**src/rtl/reg_file.sv**
```systemverilog
// reg_file: 2**ADDR_W x DATA_W register file, two async reads, one write.
// Register 0 is hard-wired to zero.
//
// Ports:
//   reg1o, reg2o : read data, ports 1 and 2 (combinational)
//   reg1n, reg2n : read indices, ports 1 and 2
//   wregn, wdata : write index and data
//   wen          : write enable, active-high
//   clk          : clock, rising edge
//   reset        : synchronous clear, active-low
//
// Build option: define REGFILE_BYPASS_EN to forward wdata to a read
// port whose index matches a write taking effect on the next edge.
module reg_file #(
  parameter int DATA_W = 32,
  parameter int ADDR_W = 5
) (
  output logic [DATA_W-1:0] reg1o,
  output logic [DATA_W-1:0] reg2o,
  input  logic [ADDR_W-1:0] reg1n,
  input  logic [ADDR_W-1:0] reg2n,
  input  logic [ADDR_W-1:0] wregn,
  input  logic [DATA_W-1:0] wdata,
  input  logic              wen,
  input  logic              clk,
  input  logic              reset
);

  localparam int NREG = 2**ADDR_W;

  logic [DATA_W-1:0] regs [NREG];
  logic              wr_go;

  // Strict compare keeps an X enable from writing.
  assign wr_go = (wen === 1'b1) && (wregn != '0);

  always_ff @(posedge clk) begin
    if (!reset) begin
      for (int i = 0; i < NREG; i++)
        regs[i] <= '0;
    end else if (wr_go) begin
      regs[wregn] <= wdata;
    end
  end

  logic [DATA_W-1:0] rd1;
  logic [DATA_W-1:0] rd2;

  // Index 0 is forced so it never depends on array contents.
  assign rd1 = (reg1n == '0) ? '0 : regs[reg1n];
  assign rd2 = (reg2n == '0) ? '0 : regs[reg2n];

`ifdef REGFILE_BYPASS_EN
  logic fwd_ok;

  assign fwd_ok = wr_go && reset;

  always_comb begin
    reg1o = rd1;
    reg2o = rd2;
    if (fwd_ok && (reg1n == wregn))
      reg1o = wdata;
    if (fwd_ok && (reg2n == wregn))
      reg2o = wdata;
  end
`else
  always_comb begin
    reg1o = rd1;
    reg2o = rd2;
  end
`endif

endmodule

```
**config.mk**
```make
export PLATFORM = asap7
export DESIGN_NAME = reg_file
export DESIGN_NICKNAME = d
export VERILOG_FILES = /design/src/rtl/reg_file.sv
export SDC_FILE = /design/constraint.sdc
export NUM_CORES = 2
export LEC_CHECK = 0
export ABC_CLOCK_PERIOD_IN_PS = 310
export BUFFER_PORTS_ARGS = -buffer_cell BUFx4_ASAP7_75t_R
export CAP_MARGIN = 20
export CELL_PAD_IN_SITES_DETAIL_PLACEMENT = 1
export CELL_PAD_IN_SITES_GLOBAL_PLACEMENT = 2
export CORE_MARGIN = 0.5
export CORE_UTILIZATION = 44
export CORNER = BC
export CTS_CLUSTER_DIAMETER = 50
export DETAILED_ROUTE_END_ITERATION = 16
export GPL_ROUTABILITY_DRIVEN = 0
export PLACE_DENSITY = 0.86
export SLEW_MARGIN = 0
export SYNTH_ARGS = -nofsm -noshare
export SYNTH_HDL_FRONTEND = slang
export SYNTH_SLANG_ARGS = --single-unit
```
**constraint.sdc**
```tcl
# times in ps, capacitances in fF
create_clock -name clk -period 310 [get_ports clk]
set_clock_uncertainty 10 [all_clocks]
set_input_delay 46.5 -clock clk [delete_from_list [all_inputs] [get_ports clk]]
set_output_delay 46.5 -clock clk [all_outputs]
set_load 10 [all_outputs]
```
==> results.py <==
metrics = {
    "run_status": {
        "status": "finished, violations left",
        "failed_checks": "negative setup slack",
    },
    "setup_path": {
        "worst_setup_path_end_kind": "output port",
        "slowest_stage": "OA211x2",
        "path_buf_inv": 5,
        "r2r-start": "regs[17][14]",
        "cpPeakStageDelay_ps": 37,
        "crit_chain": "BUFx16f > BUFx3 > BUFx6f > BUFx12f > OA211x2 > OR3x1 > AO21x1 > OA211x2 > BUFx6f",
        "crit_type": "input port to output port",
        "startpoint": "reg2n[0]",
        "critPathTopFamily": "buffers and inverters",
        "worstPathArrival_ps": 273,
        "cp_max_fo": 37,
        "cp-start-kind": "input port",
        "cp.required_ps": 254,
    },
    "synthesis": {
        "postSynthCellCount": 7533,
        "ys_warn_count": 1,
        "synth_top_area_share_pct": 33.7,
        "synthFlopType": "DFFHQNx1",
        "yosys.area.top_type": "DFFHQNx1",
        "synth.yosys.seq_area_share_pct": 33.7,
        "syn_area_um2": 858,
        "yosys-top-cells-area": "DFFHQNx1 (34%), AO21x1 (13%), AND3x1 (11%)",
        "synthesis.nets": 7583,
        "ys_seq_elements": 992,
        "avgSynthCellArea_um2": 0.114,
        "yosysUniqueCellTypes": 35,
        "synth-async-reset-ratio_pct": 0,
    },
    "route": {
        "vias": 78600,
        "drtIter0Drc": 2454,
        "wl_m4_um": 6350,
        "drtPass1Iterations": 8,
        "m2Wirelength_um": 11100,
        "wl_um": 35000,
        "avgRoutedWirePerCell_um": 4.36,
        "wl_m3_um": 16500,
        "vias_per_cell": 9.81,
        "drc_errors": 0,
        "drtAntennaViolNets": 0,
    },
    "sta": {
        "finalCritPeriodShare_pct": 106,
        "setup_viol": 61,
        "fin_ws_ps": -19.3,
        "rsz0062_at_grt": "yes",
        "slew-limit-headroom_pct": 7.03,
        "hold_violations": 0,
        "drv_slew": 0,
        "tightest_slew_ps": 298,
        "min_period_ps": 329,
        "timing.fmax_mhz": 3040,
    },
    "power_and_ir_drop": {
        "total_power_w": 0.0119,
        "internal_power_w": 0.00878,
        "pwr-share-comb_pct": 17.0,
        "peakVddDrop_mv": 7.54,
        "clkPwrFrac_pct": 41.9,
        "switchingPower_w": 0.00315,
        "switching_share_pct": 26.4,
        "leakagePower_nw": 689,
        "p_per_area_nw_per_um2": 12700,
        "pwr-share-seq_pct": 41.1,
    },
    "floorplan": {
        "die_w_um": 45.2,
        "die_area_um2": 2040,
        "core-area_um2": 1940,
        "num_rows": 163,
        "start_util_pct": 44.2,
        "io_pins": 114,
        "fp.dieH_um": 45.2,
    },
    "run": {
        "drv_cap": 0,
    },
    "grt": {
        "grt_use_total_pct": 19.1,
        "grt_pass1_vias": 64400,
        "grt_pass1_wl_um": 45800,
        "grt_max_degree": 154,
        "grt-ovfl-total": 0,
    },
    "min_path": {
        "hold_start": "wdata[26]",
        "min_path_type": "input port to register",
    },
    "final_layout": {
        "fillers": 13100,
        "layout.area.seq_um2": 289,
        "syn_to_final_growth_pct": 9.50,
        "diodes": 0,
        "top_regs": "regs x992",
        "layout_commonest_cell": "AO21x1",
        "largest_reg_flops": 992,
        "layout.cells.non_filler": 8009,
        "layout.nets": 7604,
        "top_register": "regs",
        "layout-drive-gt1-share_pct": 26.2,
        "multiInputGateArea_um2": 464,
        "layout_common_cells": "AO21x1 (1240), AND3x1 (1059), INVx1 (998), DFFHQNx1 (992), OA211x2 (737)",
    },
    "clock_network": {
        "cts_root_buf": "BUFx16f",
        "clk_pin_slew_ps": 15,
        "htree_levels": 2,
        "cts.sinks": 992,
        "numCtsBuffers": 55,
        "cts_buffer_depth": 3,
        "cts_tree": "built",
        "worstSkewPairLatency_ps": 81,
    },
    "placement": {
        "post-dp-hpwl_um": 21400,
        "port_buffers": 113,
        "dpl.cell_count": 7717,
    },
}
cell usage after synthesis (89+ instances only):
cell and instances:
AO221x1 117, OA211x2 737, BUFx2 690, DFFHQNx1 992
OR3x1 287, NOR2x1 112, INVx1 1004, AND3x1 1060
NAND2x1 701, AO21x1 1240, OR2x2 98, AND2x2 89
worst paths after layout:
| check | to | slack [ps] | cells past startpoint |
|---|---|---|---|
| max reg2reg | regs[17][14] | 185 | 5 |
| min | regs[22][26] | 10 | 3 |
| min reg2reg | regs[6][23] | 45 | 3 |
| max | reg2o[16] | -19 | 9 |
layer usage:
metal  vias to the layer above  global-route usage [%]  part of all wire, %
M4                         716                    8.04                   18
M2                       44400                    43.4                   32
M7                           -                       0                    0
M5                          30                    3.57                  2.9
M3                        7618                    38.3                   47
M1                       25900                       -                    -
M6                           2                       0                0.077
worst register-to-register path, stage by stage, from the launching register on:
cell      delay, ps
DFFHQNx1         44
BUFx3            19
BUFx3            13
INVx1             5
AND3x1           17
AO21x1           12
final cells by class:
cell class,instances,area share [%]
clock buffer,86,3.30
clock inverter,18,0.227
inverter,1006,4.76
multi-input combinational,4738,49.4
sequential,992,30.8
tap,408,1.27
timing repair buffer,761,10.2
power groups by stage:
stage	clock [W]	combinational [W]	sequential [W]
floorplan	0	0.00138	0.00506
global placement	0	0.00179	0.00507
detailed placement	0	0.00180	0.00507
CTS	0.00497	0.00187	0.00491
global route	0.00510	0.00206	0.00489
finish	0.00500	0.00203	0.00490
timing repair:
item / 4_1_cts / 5_1_grt
pin swaps: 180 / 178
setup buffers: 30 / 73
setup endpoints to repair: 64 / 63
cloned: 0 / 33
hold buffers: 54 / 0
resized for setup: 131 / 226
endpoints found under the hold margin: 889 / 0
cells by family (layout without fill, tap and decap cells):
group | count (synthesis) | count (layout) | synth area share (%)
flops | 992 | 992 | 33.7
compound gates | 2365 | 2365 | 29.8
simple gates | 2372 | 2373 | 24.3
buf+inv | 1804 | 1871 | 12.2
through the flow:
stage	area, um2	hold slack (ps)	worst slack (ps)	util [%]	TNS [ps]
after global routing	939	3.44	-15.1	48.4	-486
after global placement	874	44.1	-21.1	45.1	-392
after CTS	916	0.0486	-16.9	47.3	-505
after detailed placement	874	44.6	-17.7	45.1	-361
after floorplan	858	40.1	35.1	-	0
final	939	9.53	-19.3	48.4	-418
No activity file was read; power rests on OpenSTA's default activity.
